<file path="config.mk">
export PLATFORM = ihp-sg13g2
export DESIGN_NAME = carfield_preload_ctrl
export DESIGN_NICKNAME = d
export VERILOG_FILES = /design/src/rtl/carfield_preload_ctrl.sv
export SDC_FILE = /design/constraint.sdc
export NUM_CORES = 1
export LEC_CHECK = 0
export BUFFER_PORTS_ARGS = -buffer_cell sg13g2_buf_2
export CAP_MARGIN = 40
export CORE_AREA = 20 20 233 236
export DETAILED_ROUTE_END_ITERATION = 10
export DIE_AREA = 0 0 253 256
export PLACE_DENSITY = 0.69
export SYNTH_ARGS = -nofsm -noshare
export SYNTH_HDL_FRONTEND = slang
export SYNTH_SLANG_ARGS = --single-unit
</file>
<file path="constraint.sdc">
create_clock -name clk_i -period 1.73 [get_ports clk_i]
set_clock_uncertainty 0.05 [all_clocks]
set_input_delay 0.0865 -clock clk_i [delete_from_list [all_inputs] [get_ports clk_i]]
set_output_delay 0.0865 -clock clk_i [all_outputs]
set_load 0.02 [all_outputs]
</file>
<file path="src/rtl/carfield_preload_ctrl.sv">
// Carfield preload controller.
// Arbitrates the boot-mode-eligible preload requester (JTAG, serial link or
// UART) onto a single downstream master port, and periodically polls the
// end-of-computation scratch register until it reports completion.
module carfield_preload_ctrl #(
  parameter int unsigned          AddrWidth  = 48,
  parameter int unsigned          DataWidth  = 32,
  parameter logic [AddrWidth-1:0] EocAddr    = 48'h0300_0008,
  parameter int unsigned          PollCycles = 1024
) (
  input  logic                   clk_i,
  input  logic                   rst_ni,
  input  logic [1:0]             boot_mode_i,
  input  logic [1:0]             preload_mode_i,
  input  logic [2:0]             req_valid_i,
  output logic [2:0]             req_ready_o,
  input  logic [3*AddrWidth-1:0] req_addr_i,
  input  logic [2:0]             req_we_i,
  input  logic [3*DataWidth-1:0] req_wdata_i,
  output logic [2:0]             rsp_valid_o,
  output logic [DataWidth-1:0]   rsp_rdata_o,
  output logic                   rsp_err_o,
  output logic                   mst_req_o,
  output logic [AddrWidth-1:0]   mst_addr_o,
  output logic                   mst_we_o,
  output logic [DataWidth-1:0]   mst_wdata_o,
  input  logic                   mst_gnt_i,
  input  logic                   mst_rvalid_i,
  input  logic [DataWidth-1:0]   mst_rdata_i,
  input  logic                   mst_err_i,
  output logic                   eoc_o,
  output logic [DataWidth-2:0]   exit_code_o,
  output logic                   cfg_err_o
);

  localparam int unsigned          CntWidth = $clog2(PollCycles + 1);
  localparam logic [CntWidth-1:0]  CntMax   = CntWidth'(PollCycles);

  typedef enum logic [2:0] {
    LATCH,
    IDLE,
    REQ,
    RSP,
    POLL_REQ,
    POLL_RSP,
    DONE
  } state_e;

  state_e                state_q;
  logic [1:0]            boot_q;
  logic [1:0]            pre_q;
  logic [CntWidth-1:0]   cnt_q;
  logic [1:0]            idx_q;

  logic [2:0]            elig;
  logic                  bad_cfg;
  logic [2:0]            hit;
  logic                  sel_valid;
  logic [1:0]            sel_idx;
  logic [AddrWidth-1:0]  sel_addr;
  logic                  sel_we;
  logic [DataWidth-1:0]  sel_wdata;
  logic                  rsp_take;
  logic                  poll_take;
  logic                  eoc_hit;
  logic [2:0]            idx_onehot;
  state_e                ret_state;

  // Requesters allowed to reach the master port under the latched modes.
  always_comb begin
    elig    = '0;
    bad_cfg = 1'b0;
    case (boot_q)
      2'd0: begin
        if (pre_q == 2'd3) bad_cfg = 1'b1;
        else               elig    = 3'(3'b001 << pre_q);
      end
      2'd1:    bad_cfg = 1'b1;
      default: elig    = 3'b001;
    endcase
  end

  // Pick the payload of the (at most one) eligible, valid requester.
  always_comb begin
    hit       = req_valid_i & elig;
    sel_valid = |hit;
    sel_idx   = '0;
    sel_addr  = '0;
    sel_we    = 1'b0;
    sel_wdata = '0;
    for (int unsigned i = 0; i < 3; i++) begin
      if (hit[i]) begin
        sel_idx   = 2'(i);
        sel_addr  = req_addr_i[i*AddrWidth +: AddrWidth];
        sel_we    = req_we_i[i];
        sel_wdata = req_wdata_i[i*DataWidth +: DataWidth];
      end
    end
  end

  // Downstream response classification; rvalid in the grant cycle counts.
  always_comb begin
    rsp_take   = ((state_q == REQ && mst_gnt_i) || state_q == RSP) && mst_rvalid_i;
    poll_take  = ((state_q == POLL_REQ && mst_gnt_i) || state_q == POLL_RSP) && mst_rvalid_i;
    eoc_hit    = poll_take && mst_rdata_i[0] && !mst_err_i;
    idx_onehot = 3'(3'b001 << idx_q);
    ret_state  = eoc_o ? DONE : IDLE;
  end

  // Main controller: mode latch, arbitration, transaction and poll sequencing.
  always_ff @(posedge clk_i) begin
    if (!rst_ni) begin
      state_q     <= LATCH;
      boot_q      <= '0;
      pre_q       <= '0;
      cnt_q       <= '0;
      idx_q       <= '0;
      req_ready_o <= '0;
      rsp_valid_o <= '0;
      rsp_rdata_o <= '0;
      rsp_err_o   <= 1'b0;
      mst_req_o   <= 1'b0;
      mst_addr_o  <= '0;
      mst_we_o    <= 1'b0;
      mst_wdata_o <= '0;
      eoc_o       <= 1'b0;
      exit_code_o <= '0;
      cfg_err_o   <= 1'b0;
    end else begin
      req_ready_o <= '0;
      rsp_valid_o <= '0;

      if (state_q != LATCH && bad_cfg) cfg_err_o <= 1'b1;

      if (rsp_take) begin
        rsp_valid_o <= idx_onehot;
        rsp_rdata_o <= mst_rdata_i;
        rsp_err_o   <= mst_err_i;
      end

      if (eoc_hit) begin
        eoc_o       <= 1'b1;
        exit_code_o <= mst_rdata_i[DataWidth-1:1];
      end

      case (state_q)
        LATCH: begin
          boot_q  <= boot_mode_i;
          pre_q   <= preload_mode_i;
          state_q <= IDLE;
        end
        // DONE behaves like IDLE without the poll timer.
        IDLE, DONE: begin
          if (sel_valid) begin
            req_ready_o <= hit;
            idx_q       <= sel_idx;
            mst_req_o   <= 1'b1;
            mst_addr_o  <= sel_addr;
            mst_we_o    <= sel_we;
            mst_wdata_o <= sel_wdata;
            cnt_q       <= '0;
            state_q     <= REQ;
          end else if (state_q == IDLE) begin
            if (cnt_q == CntMax) begin
              mst_req_o   <= 1'b1;
              mst_addr_o  <= EocAddr;
              mst_we_o    <= 1'b0;
              mst_wdata_o <= '0;
              cnt_q       <= '0;
              state_q     <= POLL_REQ;
            end else begin
              cnt_q <= cnt_q + 1'b1;
            end
          end
        end
        REQ: begin
          if (mst_gnt_i) begin
            mst_req_o <= 1'b0;
            state_q   <= mst_rvalid_i ? ret_state : RSP;
          end
        end
        RSP: begin
          if (mst_rvalid_i) state_q <= ret_state;
        end
        POLL_REQ: begin
          if (mst_gnt_i) begin
            mst_req_o <= 1'b0;
            if (mst_rvalid_i) state_q <= eoc_hit ? DONE : IDLE;
            else              state_q <= POLL_RSP;
          end
        end
        POLL_RSP: begin
          if (mst_rvalid_i) state_q <= eoc_hit ? DONE : IDLE;
        end
        default: state_q <= LATCH;
      endcase
    end
  end

endmodule

</file>
After elaboration in Yosys (flattened, before gate mapping)
Cells that the tools add are included.
- register bits: 174
- input bits: 287
- logic and storage cells: 106
- add/subtract/negate cells: 1
- equal/unequal tests: 16
- shift operators: 2
- multiplexer cells: 44
- bitwise logic cells: 1
- reductions and logical operators: 26
- operators by type and width (cell ; number):
    $mux 48 ; 6
    $mux 32 ; 6
    $mux 3 ; 12
    $mux 11 ; 3
    $pmux 3 s6 ; 1
    $mux 1 ; 12
    $add 11x1->11 const B ; 1
    $eq 11x11->1 const B ; 1
    $eq 3x3->1 const B ; 3
    $ne 2x2->1 const B ; 4
    $logic_and 1x1->1 ; 7
    $eq 3x2->1 const B ; 2
    $ne 3x3->1 const B ; 2
    $pmux 3 s2 ; 1
    $reduce_and 2->1 ; 3
    $reduce_and 3->1 ; 2
    $reduce_and 6->1 ; 1
    $reduce_bool 2->1 ; 3
    $shl 1x2->3 const A ; 2
    $pmux 1 s2 ; 2
    $reduce_and 4->1 ; 1
    $reduce_or 2->1 ; 2
    $and 3x3->3 ; 1
    $eq 3x1->1 const B ; 1
    10 further kinds ; 11

Longest topological paths before layout
Gate-level depths: netlist of the first run.
- depth after elaboration: 10
- mapped depth: 10
- depth with buffers taken out: 5

Least setup slack after synthesis of the first run
No wires, ideal clock.
- kind: register to register
- from: reg state_q[2]
- to: reg mst_wdata_o[10]
- library setup time: 0.128 ns
- arrival: 1.178 ns
- path slack: 0.374 ns
- cell stages (with the launch flop): 11
- path buffers: 5
- period minus slack after synthesis: 1.356 ns
- cell sequence: dfrbpq_1 -> buf_8 -> or2_1 -> buf_4 -> nor4_2 -> a221oi_1 -> buf_4 -> buf_16 -> buf_8 -> or3_1 -> a21oi_2
- word-level cells in the longest chain between the ends: 3
- RTL lines (what ; RTL line ; source):
    start, declared ; 49 ; state_e state_q;
    start signal, assigned ; 179 ; state_q <= mst_rvalid_i ? ret_state : RSP;
    start signal, assigned ; 183 ; if (mst_rvalid_i) state_q <= ret_state;
    start signal, assigned ; 188 ; if (mst_rvalid_i) state_q <= eoc_hit ? DONE : IDLE;
    $eq 3x1->1 / $eq 3x3->1 (equally long branches) ; 146, 163 ;
    $reduce_bool 2->1 (no line) / $reduce_or 2->1 (equally long branches) ; n/a ;
    $reduce_and 3->1 (no line) (*) ; n/a ;
    end signal, assigned ; 160 ; mst_wdata_o <= sel_wdata;
    end, declared ; 26 ; output logic [DataWidth-1:0] mst_wdata_o,
Mark *: on every way between the ends. The rest lies on a longest branch, timed or not.
A chain may end at the register's enable or synchronous reset.

Worst setup path after layout of the first run
- from: reg pre_q[0]
- to: reg mst_wdata_o[5]
- word-level cells in the longest chain between the ends: 8
- RTL lines (what ; RTL line ; source):
    start, declared ; 51 ; logic [1:0] pre_q;
    start signal, assigned ; 149 ; pre_q <= preload_mode_i;
    $eq 2x2->1 / $shl 1x2->3 (equally long branches) ; 75, 76 ;
    $mux 3 (*) ; 75 ; if (pre_q == 2'd3) bad_cfg = 1'b1;
    $pmux 3 s2 (*) ; 73 ; case (boot_q)
    $and 3x3->3 (*) ; 85 ; hit = req_valid_i & elig;
    $mux 32 (3 in a row) ; 92 ; if (hit[i]) begin
    $mux 32 ; 154 ; if (sel_valid) begin
Marked as above.

==> flow_summary.rst, run 1 <==
.. list-table::
   :header-rows: 1

   * - Metric
     - Value
   * - Run status
     - finished with violations
   * - Violations in the final reports
     - max-fanout violations
   * - Clock transition at the registers of the reported paths
     - 30 ps
   * - Type of the worst min-delay path
     - in2reg
   * - Avg WL per Cell
     - 29.0 um
   * - CP cell instances
     - nand3b_1 -> nor2_1 -> buf_8 -> buf_4 -> buf_1 -> a221oi_1 -> or3_1 -> a21oi_2
   * - Routed wl Metal4
     - 2.25 mm
   * - CTS root buf
     - buf_8
   * - Element type at the critical path end
     - register
   * - Avg Synthesized Cell Area
     - 15.6 um2
   * - Number of vias per cell after detailed routing
     - 5.72
   * - Port bufs
     - 440
   * - Count of endpoints failing hold in the final timing report
     - 0
   * - Area of the mapped netlist
     - 17800 um2
   * - Number of global-route vias before repair
     - 11641
   * - Buffer levels on the longest clock path
     - 3
   * - Number of H-tree branching levels
     - 5
   * - Tap cell instance count
     - 0
   * - Final Util
     - 59.1%
   * - Areal power density over the cells
     - 550 nW/um2
   * - Die extent in y
     - 256 um
   * - TritonCTS clock tree
     - built
   * - Leftover overflow at the end of global routing
     - 0
   * - Total wire length
     - 57.6 mm
   * - Fraction of the cycle the final worst path needs
     - 91.4%
   * - Area used by sequential logic in the layout
     - 8520 um2
   * - Launch point of the worst hold path
     - req_wdata_i[56]
   * - Max FO, Critical Path
     - 8
   * - Top routing layer in use
     - Metal5
   * - Footprint of the multi-input gates
     - 7550 um2
   * - Final setup violation count
     - 0
   * - Via count
     - 11368
   * - Setup Total Neg Slack
     - 0 ps
   * - Total placed cells including tap cells
     - 1827
   * - Register bit total from synthesis
     - 174
   * - Largest net degree at the start of global routing
     - 17
   * - Fmax
     - 0.633 GHz
   * - Antenna violations before repair
     - 0
   * - Count of synthesis-stage warnings from yosys
     - 1
   * - Time the worst path needs with I/O delays and setup
     - 1580 ps
   * - Fraction of layout instances using a drive strength above 1
     - 27.3%
   * - Number of clock sinks
     - 174
   * - Fin nets
     - 2262
   * - Metal3 Routed Length
     - 28.1 mm
   * - Minimum setup slack among reg-to-reg paths
     - 150 ps
   * - CTS Buf Count
     - 49
   * - Worst setup path class
     - reg2reg
   * - Slew margin rel.
     - 87.5%
   * - Sum of routed wire segments on Metal2
     - 27.3 mm
   * - Req. time, crit path
     - 1920 ps
   * - Sequential area share after synthesis
     - 47.8%
   * - Diodes inserted
     - 0
   * - Number of non-filler instances in the completed layout
     - 1987
   * - Top Family by Delay on Critical Path
     - simple AND/OR/NAND/NOR gates
   * - Distinct cell type count of the synthesized netlist
     - 33
   * - Critical Path Source Type
     - register
   * - Initial cell density of the core
     - 39.6%
   * - Buffering stage count on the worst path with inverters included
     - 3
   * - Die extent in x
     - 253 um
   * - Drt first-iter violations
     - 616
   * - Sum of net half-perimeters after detailed placement
     - 45.5 mm
   * - Worst-path cell with the longest stage delay
     - dfrbpq_1
   * - Area Growth Syn to Fin
     - 49.2%
   * - Final GP Congestion
     - 0.677
   * - Standard cell core area
     - 45000 um2
   * - Remaining number of nets flagged by the antenna check after routing
     - 0
   * - Max-fanout violation count
     - 1
   * - Largest stage delay on the critical path
     - 220 ps
   * - Crit Reg-Reg Startpoint
     - pre_q[0]
   * - Synthesized instance count
     - 1142
   * - Global-route usage over all layers
     - 11.5%
   * - Total number of placement rows
     - 56
   * - Max-cap viol count
     - 0
   * - Die area
     - 64800 um2
   * - Count of unresolved DRC violations after routing
     - 0
   * - Worst-Skew Late Latency
     - 370 ps
   * - Arrival @ worst endpoint
     - 1780 ps
   * - Worst-case vdd ir drop
     - 0.0245 V
   * - Count of final max-slew check failures
     - 0
   * - Worst-Margin Slew
     - 314 ps
   * - Wire length of the first global-routing pass
     - 84.7 mm
   * - Filler cell count in the final layout
     - 2434
   * - Worst setup path startpoint
     - pre_q[0]
   * - I/O pin count
     - 441
   * - Leakage power summed over all cells
     - 1330 nW
   * - Post-CTS setup buffer count
     - 0
   * - Setup repair after global routing missed its margin
     - no
   * - Pre-antenna DRT Iters
     - 5
## kinds of logic after synthesis
family / synth area share [%]
XOR/XNOR: 0.0814
AND/OR/NAND/NOR: 18.0
buffers and inverters: 9.86
other: 0.0407
flip-flops: 47.8
AO/OA/AOI/OAI: 24.0
multiplexers: 0.204
## area by class of cell
class,count,share of cell area [%]
tie,174,4.75
timing repair buffer,732,26.9
inverter,99,2.03
clock buffer,49,5.65
multi-input combinational,745,28.4
sequential,174,32.0
clock inverter,14,0.286
## worst paths after layout
path | end | cells after the start
setup / recovery | mst_wdata_o[5] | 8
hold reg to reg | exit_code_o[7] | 2
setup reg to reg | mst_wdata_o[5] | 8
hold / removal | mst_wdata_o[24] | 4
## worst register-to-register path, stage by stage, from the launching register on
cell and delay [ps]:
dfrbpq_1 220, nand3b_1 220, nor2_1 170, buf_8 130, buf_4 120, buf_1 150
a221oi_1 170, or3_1 180, a21oi_2 50
## per-layer routing
| metal | vias up | GRT usage (%) |
|---|---|---|
| Metal5 | - | 0 |
| Metal4 | 4 | 0.251 |
| Metal3 | 363 | 19.9 |
| Metal2 | 5292 | 26.4 |
| Metal1 | 5709 | - |
## cell usage in the layout, fill, tap and decap left out, types with 3 or more instances in the layout
master | Yosys | layout
buf_2 | 14 | 455
dfrbpq_1 | 174 | 174
tiehi | 1 | 174
buf_1 | 88 | 168
a21oi_1 | 146 | 146
o21ai_1 | 133 | 133
nand2_1 | 117 | 117
inv_1 | 99 | 113
dlygate4sd3_1 | 0 | 97
a221oi_1 | 90 | 90
nor3_1 | 86 | 85
or3_1 | 79 | 79
buf_8 | 13 | 38
a21oi_2 | 21 | 21
buf_16 | 1 | 16
nor2_1 | 11 | 11
and2_1 | 10 | 10
nand3_1 | 9 | 9
a21o_1 | 9 | 8
buf_4 | 7 | 7
nand2b_1 | 6 | 6
nor2b_1 | 5 | 5
nand3b_1 | 5 | 5
or2_1 | 3 | 3
## registers in the layout, indices dropped and copies added (netlist names)
signal,cells
idx_q,2
boot_q,2
rsp_valid_o,3
mst_addr_o,48
rsp_err_o,1
cnt_q,11
pre_q,2
cfg_err_o,1
rsp_rdata_o,32
exit_code_o,31
state_q,3
eoc_o,1
mst_we_o,1
mst_wdata_o,32
mst_req_o,1
req_ready_o,3
## synth_stat cells (all sizes together)
master,number,area share [%]
nor2,12,0.51
nand4,1,0.061
or4,2,0.16
nand2b,7,0.39
or2,3,0.15
or3,79,5.6
a221oi,90,7.3
nor4,3,0.24
nand3b,5,0.36
inv,99,3.0
a21o,9,0.64
nand2,117,4.8
a21oi,167,9.1
nand3,9,0.46
buf,123,6.8
xnor2,1,0.081
o21ai,133,6.8
and4,2,0.16
tiehi,1,0.041
nor3,86,4.4
a22oi,2,0.12
mux2,2,0.20
dfrbpq,174,48
and2,10,0.51
nor2b,5,0.25
## power by group
part | internal (W) | total, W | switching [W]
clock network | 0.00277 | 0.00412 | 0.00135
registers | 0.00599 | 0.00616 | 0.000170
logic | 0.00167 | 0.00435 | 0.00268
## what timing repair did
item                                    4_1_cts  5_1_grt
hold buffers                                 96        1
endpoints found under the setup margin        0        7
hold endpoints to repair                    106        1
gates resized for setup                       0        3
## through the flow
step	area [um2]	setup WS, ps	power [W]	hold slack (ps)
5_1_grt	26600	4.21	0.0153	9.15
3_3_place_gp	23400	155	0.0103	211
4_1_cts	26600	125	0.0146	0.187
6_report	26600	149	0.0146	20.2
3_5_place_dp	23400	139	0.0104	216
2_1_floorplan	19100	374	0.00903	142
Note: power is estimated with default switching activity, not from simulation.
==> inputs of run 2 (changes only) <==
--- a/config.mk
+++ b/config.mk
@@ -5,12 +5,13 @@
 export SDC_FILE = /design/constraint.sdc
 export NUM_CORES = 1
 export LEC_CHECK = 0
+export ABC_AREA = 1
 export BUFFER_PORTS_ARGS = -buffer_cell sg13g2_buf_2
 export CAP_MARGIN = 40
-export CORE_AREA = 20 20 233 236
+export CORE_AREA = 20 20 223 226
 export DETAILED_ROUTE_END_ITERATION = 10
-export DIE_AREA = 0 0 253 256
-export PLACE_DENSITY = 0.69
+export DIE_AREA = 0 0 243 246
+export PLACE_DENSITY = 0.7
 export SYNTH_ARGS = -nofsm -noshare
 export SYNTH_HDL_FRONTEND = slang
 export SYNTH_SLANG_ARGS = --single-unit
==> run 2 against run 1 <==
The flow still finishes with violations (max-fanout violations). Clock power hardly changed. Worst hold slack worse by 9.8 ps. Die area is 7.7% lower. Critical endpoint is now mst_addr_o[40]. Core utilization is 8.6 points higher. Global-route usage is 1.5 points higher. Sequential cell count stayed put. Setup slack worse by 130 ps. Synthesized cell count is 9.1% lower. Clock-buffer cell count stayed put. First-iteration DRC count is 81% higher.
==> flow_summary.rst, run 2 <==
.. list-table::
   :header-rows: 1

   * - Metric
     - Value
   * - Arrival @ worst endpoint
     - 1900 ps (+120 ps)
   * - Synthesized instance count
     - 1038 (-9.1%)
   * - Area Growth Syn to Fin
     - 69.6%
   * - Port bufs
     - 440 (unchanged)
   * - Worst setup path startpoint
     - boot_q[0]
   * - Leftover overflow at the end of global routing
     - 0 (unchanged)
   * - Routed wl Metal4
     - 6.48 mm (+190%)
   * - Die extent in x
     - 243 um (-4.0%)
   * - Element type at the critical path end
     - register
   * - Standard cell core area
     - 40600 um2 (-9.8%)
   * - Final GP Congestion
     - 0.663 (-2.0%)
   * - Max-cap viol count
     - 0 (unchanged)
   * - Number of global-route vias before repair
     - 11441 (-1.7%)
   * - Drt first-iter violations
     - 1114 (+81%)
   * - Diodes inserted
     - 0 (unchanged)
   * - Run status
     - finished with violations
   * - Global-route usage over all layers
     - 13.0% (+1.5 points)
   * - Leakage power summed over all cells
     - 1090 nW (-18%)
   * - TritonCTS clock tree
     - built
   * - Post-synth top flop
     - dfrbpq_1
   * - Most flops, register
     - mst_addr_o
   * - Sequential area share after synthesis
     - 52.6% (+4.8 points)
   * - Remaining number of nets flagged by the antenna check after routing
     - 0 (unchanged)
   * - Number of clock sinks
     - 174 (unchanged)
   * - Largest registers ranked by flip-flop count
     - mst_addr_o: 48 flops, mst_wdata_o: 32 flops, rsp_rdata_o: 32 flops
   * - Count of unresolved DRC violations after routing
     - 0 (unchanged)
   * - Count of final max-slew check failures
     - 0 (unchanged)
   * - Metal3 Routed Length
     - 27.1 mm (-3.5%)
   * - Fraction of the cycle the final worst path needs
     - 98.9% (+7.5 points)
   * - Fmax
     - 0.585 GHz (-7.6%)
   * - Total placed cells including tap cells
     - 1705 (-6.7%)
   * - CTS root buf
     - buf_8
   * - Avg Synthesized Cell Area
     - 15.6 um2 (about the same)
   * - Worst-Margin Slew
     - 219 ps (-94.4 ps)
   * - Worst-Skew Late Latency
     - 370 ps (about the same)
   * - Violations in the final reports
     - max-fanout violations
   * - Buffer levels on the longest clock path
     - 3 (unchanged)
   * - Overall power consumption
     - 0.0158 W (+7.7%)
   * - I/O pin count
     - 441 (unchanged)
   * - Post-Place Setup Slack
     - 169 ps (+29.5 ps)
   * - Library cell occupying the most area in the post-synthesis netlist
     - dfrbpq_1
   * - Sum of net half-perimeters after detailed placement
     - 39.6 mm (-13%)
   * - Slew margin rel.
     - 91.3% (+3.8 points)
   * - Count of endpoints failing hold in the final timing report
     - 0 (unchanged)
   * - Final-layout worst hold slack
     - 10.4 ps (-9.77 ps)
   * - Clock transition at the registers of the reported paths
     - 30 ps (about the same)
   * - Fin nets
     - 2306 (+1.9%)
   * - Sum of routed wire segments on Metal2
     - 28.4 mm (+4.1%)
   * - Type of the worst min-delay path
     - in2reg
   * - R2r endpoint
     - mst_addr_o[40]
   * - Count of synthesis-stage warnings from yosys
     - 1 (unchanged)
   * - Worst path setup slack after routing
     - 19.9 ps (-129 ps)
   * - Critical Path Sink
     - mst_addr_o[40]
   * - Die area
     - 59800 um2 (-7.7%)
   * - Total wire length
     - 62.4 mm (+8.3%)
   * - Post-placement cell area
     - 21600 um2 (-7.8%)
   * - Pre-antenna DRT Iters
     - 5 (unchanged)
   * - Number of non-filler instances in the completed layout
     - 2031 (+2.2%)
   * - Req. time, crit path
     - 1920 ps (about the same)
   * - Minimum setup slack among reg-to-reg paths
     - 20 ps (-130 ps)
   * - Max reg flops
     - 48 (unchanged)
   * - Antenna violations before repair
     - 0 (unchanged)
   * - Launch point of the worst hold path
     - req_addr_i[130]
   * - Max FO, Critical Path
     - 7 (-1)
   * - Die extent in y
     - 246 um (-3.9%)
   * - Worst-case vdd ir drop
     - 0.00897 V (-63%)
   * - Distinct cell type count of the synthesized netlist
     - 28 (-15%)
   * - Crit Reg-Reg Startpoint
     - boot_q[0]
   * - Fraction of layout instances using a drive strength above 1
     - 27.2% (-0.049 points)
   * - Worst Reg-to-Reg Cells
     - 9 (+1)
   * - Post-synth top cells
     - 174 x dfrbpq_1, 155 x o21ai_1, 104 x nand2_1
   * - Number of H-tree branching levels
     - 5 (unchanged)
   * - Max-fanout violation count
     - 1 (unchanged)
   * - Worst setup path class
     - reg2reg
   * - Final setup violation count
     - 0 (unchanged)
   * - CTS Buf Count
     - 49 (unchanged)
   * - Largest net degree at the start of global routing
     - 17 (unchanged)
   * - Most common cell after layout, fill and taps aside
     - buf_2
   * - Wire length of the first global-routing pass
     - 87.5 mm (+3.3%)
   * - Tap cell instance count
     - 0 (unchanged)
   * - Area of the mapped netlist
     - 16200 um2 (-9.1%)
   * - Dominant cell by count in the synthesized netlist
     - dfrbpq_1
   * - Avg WL per Cell
     - 30.7 um (+6.0%)
   * - Total number of placement rows
     - 53 (-5.4%)
   * - Register bit total from synthesis
     - 174 (unchanged)
   * - Number of vias per cell after detailed routing
     - 5.79 (+1.2%)
   * - Finished layout cell area
     - 27500 um2 (+3.3%)
   * - Top cells by area, synth
     - dfrbpq_1 53%, o21ai_1 8.7%, a22oi_1 5.2%
   * - Time the worst path needs with I/O delays and setup
     - 1710 ps (+129 ps)
   * - Initial cell density of the core
     - 39.9% (+0.31 points)
   * - Via count
     - 11754 (+3.4%)
   * - Critical Path Source Type
     - register
   * - Areal power density over the cells
     - 573 nW/um2 (+4.3%)
   * - Top-area cell type share of the netlist area
     - 52.6% (+4.8 points)
   * - Commonest non-fill, non-tap cells in the layout
     - 454 x buf_2, 255 x dlygate4sd3_1, 174 x tiehi, 173 x dfrbpq_1, 155 x o21ai_1
## run 2: cell count changes in the layout (fill, tap and decap cells not counted), moves of 47 or more
cell           before  now
dlygate4sd3_1      97  255
a221oi_1           90    2
nor2b_1             5   88
nand3_1             9   90
or3_1              79    0
a22oi_1             2   78
nor3_1             85   11
a21oi_1           146   82
buf_1             168  121
## run 2: area by class of cell
cell class,instances,area [um2]
Fill cell,1782,13100
Timing Repair Buffer,838,9300
Sequential cell,174,8530
Multi-Input combinational cell,688,6280
Clock buffer,49,1500
Tie cell,174,1260
Inverter,94,523
Clock inverter,14,76.2
## run 2: cells by family after synthesis
family | synth area share, %
and+or+nand+nor | 19.4
DFF | 52.6
AOI/OAI and AO/OA | 19.2
other | 0.0448
buffers and inverters | 8.68
## run 2: stage by stage
step	util, %	setup TNS [ps]
global placement	53.2	0
finish	67.7	0
global route	67.7	-57.1
floorplan	-	0
detailed placement	53.2	0
CTS	67.5	0
## run 2: critical path: stages (launching register included)
cell and delay, ps:
dfrbpq_1 200, nor2_2 120, nand2_2 70, nor2_2 130
buf_2 160, buf_1 170, nand2_1 120, nand3_1 90
dlygate4sd3_1 380, nor2b_1 90
## run 2: report_power, final
group / total (W) / switching [W] / internal (W)
Sequential: 0.00696 / 0.000354 / 0.00661
Combinational: 0.00468 / 0.00271 / 0.00198
Clock: 0.00411 / 0.00134 / 0.00277
## run 2: how the worst min path moves through the flow
stage	end	depth (start not counted)	slack, ps
after floorplan	boot_q[1]	2	160
after CTS	mst_wdata_o[13]	4	1
final	mst_addr_o[34]	4	10
after global placement	rsp_rdata_o[31]	2	220
after global routing	mst_addr_o[9]	4	2
after detailed placement	exit_code_o[15]	2	230
## run 2: per-layer routing
layer,vias to the layer above,track usage [%],share of wire (%)
Metal1,5472,-,-
Metal2,5428,30.3,45
Metal3,808,20.7,43
Metal4,46,1.90,10
Metal5,-,0.0582,0.71
## run 2: repair_timing
| action | CTS | global route |
|---|---|---|
| hold buffers | 257 | 0 |
| setup endpoints to repair | 0 | 14 |
| setup buffers | 0 | 8 |
| resized for setup | 0 | 15 |
| endpoints found under the hold margin | 151 | 0 |
==> inputs of run 3 (changes only) <==
==> constraint.sdc (replaced) <==
create_clock -name clk_i -period 1.73 [get_ports clk_i]
set_clock_uncertainty 0.05 [all_clocks]
set_input_delay 0.2595 -clock clk_i [delete_from_list [all_inputs] [get_ports clk_i]]
set_output_delay 0.2595 -clock clk_i [all_outputs]
set_load 0.02 [all_outputs]
==> run 3 against run 2 <==
The run still ends with max-fanout violations unresolved. Largest cell class is now flip-flops and latches. Critical path type unchanged. Non-clock buffer count fell by 255. Register-to-register slack better by 130 ps. Fmax increased by 8.5%. Largest power group unchanged.
==> flow_summary.rst, run 3 (synthesized netlist as in run 2, its figures left out) <==
.. list-table::
   :header-rows: 1

   * - Metric
     - Value
   * - Run status
     - finished with violations
   * - Violations in the final reports
     - max-fanout violations
   * - Final setup violation count
     - 0 (unchanged)
   * - Area Growth Syn to Fin
     - 43.9%
   * - Count of final max-slew check failures
     - 0 (unchanged)
   * - Largest net degree at the start of global routing
     - 17 (unchanged)
   * - Commonest non-fill, non-tap cells in the layout
     - 449 x buf_2, 174 x dfrbpq_1, 174 x tiehi, 155 x o21ai_1, 124 x buf_1
   * - CP cell instances
     - inv_2 -> nor3_2 -> nand2_1 -> nand2b_1 -> a21oi_2 -> buf_2 -> buf_8 -> buf_1 -> nand3_1 -> nor2b_1
   * - Critical Path Source Type
     - register
   * - Max reg flops
     - 48 (unchanged)
   * - Fraction of layout instances using a drive strength above 1
     - 30.7% (+3.5 points)
   * - Remaining number of nets flagged by the antenna check after routing
     - 0 (unchanged)
   * - Arrival @ worst endpoint
     - 1780 ps (-120 ps)
   * - Hold depth
     - 3 (-1)
   * - Type of the worst min-delay path
     - in2reg
   * - Largest stage delay on the critical path
     - 230 ps (-150 ps)
   * - Number of clock sinks
     - 174 (unchanged)
   * - Req. time, crit path
     - 1930 ps (about the same)
   * - Initial cell density of the core
     - 39.9% (unchanged)
   * - Count of endpoints failing hold in the final timing report
     - 0 (unchanged)
   * - Areal power density over the cells
     - 642 nW/um2 (+12%)
   * - Footprint of the multi-input gates
     - 6270 um2 (-0.23%)
   * - Buffering stage count on the worst path with inverters included
     - 4 (+1)
   * - Avg WL per Cell
     - 26.7 um (-13%)
   * - Post-placement cell area
     - 21700 um2 (+0.55%)
   * - Number of H-tree branching levels
     - 5 (unchanged)
   * - Worst setup path class
     - reg2reg
   * - Clock transition at the registers of the reported paths
     - 30 ps (about the same)
   * - Worst-Margin Slew
     - 257 ps (+38.3 ps)
   * - I/O pin count
     - 441 (unchanged)
   * - Die extent in y
     - 246 um (unchanged)
   * - Die extent in x
     - 243 um (unchanged)
   * - Wire length of the first global-routing pass
     - 69.6 mm (-20%)
   * - Antenna violations before repair
     - 0 (unchanged)
   * - Max FO, Critical Path
     - 8 (+1)
   * - Most flops, register
     - mst_addr_o
   * - Pre-antenna DRT Iters
     - 5 (unchanged)
   * - Standard cell core area
     - 40600 um2 (unchanged)
   * - Filler cell count in the final layout
     - 2304 (+29%)
   * - Top Family by Delay on Critical Path
     - simple AND/OR/NAND/NOR gates
   * - Max-fanout violation count
     - 1 (unchanged)
   * - Number of global-route vias before repair
     - 9710 (-15%)
   * - Total wire length
     - 47.4 mm (-24%)
   * - Largest registers ranked by flip-flop count
     - mst_addr_o: 48 flops, mst_wdata_o: 32 flops, rsp_rdata_o: 32 flops
   * - Worst Reg-to-Reg Cells
     - 10 (+1)
   * - Drt first-iter violations
     - 420 (-62%)
   * - Slew margin rel.
     - 89.7% (-1.5 points)
   * - Fin nets
     - 2051 (-11%)
   * - Count of unresolved DRC violations after routing
     - 0 (unchanged)
   * - Finished layout cell area
     - 23300 um2 (-15%)
   * - Stages on worst setup path
     - 10 (+1)
   * - Max-cap viol count
     - 0 (unchanged)
   * - Fraction of the cycle the final worst path needs
     - 91.1% (-7.8 points)
   * - Diodes inserted
     - 0 (unchanged)
   * - Buffer levels on the longest clock path
     - 3 (unchanged)
   * - Worst-path cell with the longest stage delay
     - dfrbpq_1
   * - Worst-case vdd ir drop
     - 0.0194 V (+120%)
   * - TritonCTS clock tree
     - built
   * - Leftover overflow at the end of global routing
     - 0 (unchanged)
   * - Fmax
     - 0.635 GHz (+8.5%)
   * - Setup Total Neg Slack
     - 0 ps (unchanged)
   * - Element type at the critical path end
     - register
   * - Via count
     - 9263 (-21%)
   * - Leakage power summed over all cells
     - 1210 nW (+11%)
   * - Worst-Skew Late Latency
     - 370 ps (about the same)
   * - CTS Buf Count
     - 49 (unchanged)
   * - Port bufs
     - 440 (unchanged)
   * - Number of vias per cell after detailed routing
     - 5.22 (-9.9%)
   * - Overall power consumption
     - 0.0150 W (-5.0%)
   * - Sum of net half-perimeters after detailed placement
     - 39.8 mm (+0.62%)
   * - Setup repair after global routing missed its margin
     - no
   * - Time the worst path needs with I/O delays and setup
     - 1580 ps (-134 ps)
   * - Number of gates resized after CTS
     - 0 (unchanged)
   * - Tap cell instance count
     - 0 (unchanged)
   * - Most common cell after layout, fill and taps aside
     - buf_2
   * - Total number of placement rows
     - 53 (unchanged)
   * - Area used by sequential logic in the layout
     - 8520 um2 (about the same)
   * - CTS root buf
     - buf_8
   * - Global-route usage over all layers
     - 10.2% (-2.7 points)
   * - Die area
     - 59800 um2 (unchanged)
   * - Final GP Congestion
     - 0.657 (-0.98%)
==> run 3: cell types whose count changed in the layout (fill, tap and decap cells not counted), moves of 2 or more <==
cell,previous run,this run
dlygate4sd3_1,255,1
buf_2,454,449
buf_1,121,124
buf_8,36,38
==> run 3: worst paths after layout <==
path                         from              end  slack (ps)
hold reg to reg   exit_code_o[20]  exit_code_o[20]         230
setup / recovery       state_q[0]  mst_wdata_o[23]         150
setup reg to reg       state_q[0]  mst_wdata_o[23]         150
hold / removal     boot_mode_i[1]        boot_q[1]          40
==> run 3: layer usage <==
metal / vias up / GRT usage, % / routed length [um]
Metal4: 0 / 0 / 921
Metal3: 144 / 17.8 / 22900
Metal5: - / 0 / 0
Metal2: 4170 / 23.7 / 23600
Metal1: 4949 / - / -
==> run 3: cell type report <==
type,instances,share of cell area [%]
clock inverters,14,0.327
tie cells,174,5.42
clock buffers,49,6.45
repair buffers,583,22.2
inverters,94,2.24
flip-flops and latches,174,36.6
multi-input cells,688,26.9
==> run 3: where the power goes <==
part / switching [W] / total (W) / internal (W)
logic: 0.00234 / 0.00394 / 0.00160
registers: 0.000315 / 0.00692 / 0.00661
clock network: 0.00135 / 0.00412 / 0.00277
==> run 3: worst min-delay path, stage by stage <==
cell	delay [ps]
buf_2	60
nor2_1	60
nor3_1	40
==> run 3: stage by stage <==
| step | setup slack (ps) | utilization, % | std cells | hold slack (ps) |
|---|---|---|---|---|
| floorplan | 495 | - | 1211 | 203 |
| global placement | 166 | 53.5 | 1712 | 224 |
| detailed placement | 116 | 53.5 | 1712 | 226 |
| CTS | 154 | 57.4 | 1775 | 2.55 |
| global route | 30.1 | 57.5 | 1776 | 4.89 |
| finish | 154 | 57.5 | 1776 | 38.4 |
==> run 3: timing repair <==
action                    4_1_cts  5_1_grt
hold buffers                    0        1
hold endpoints to repair        0        1
setup buffers                   0        0
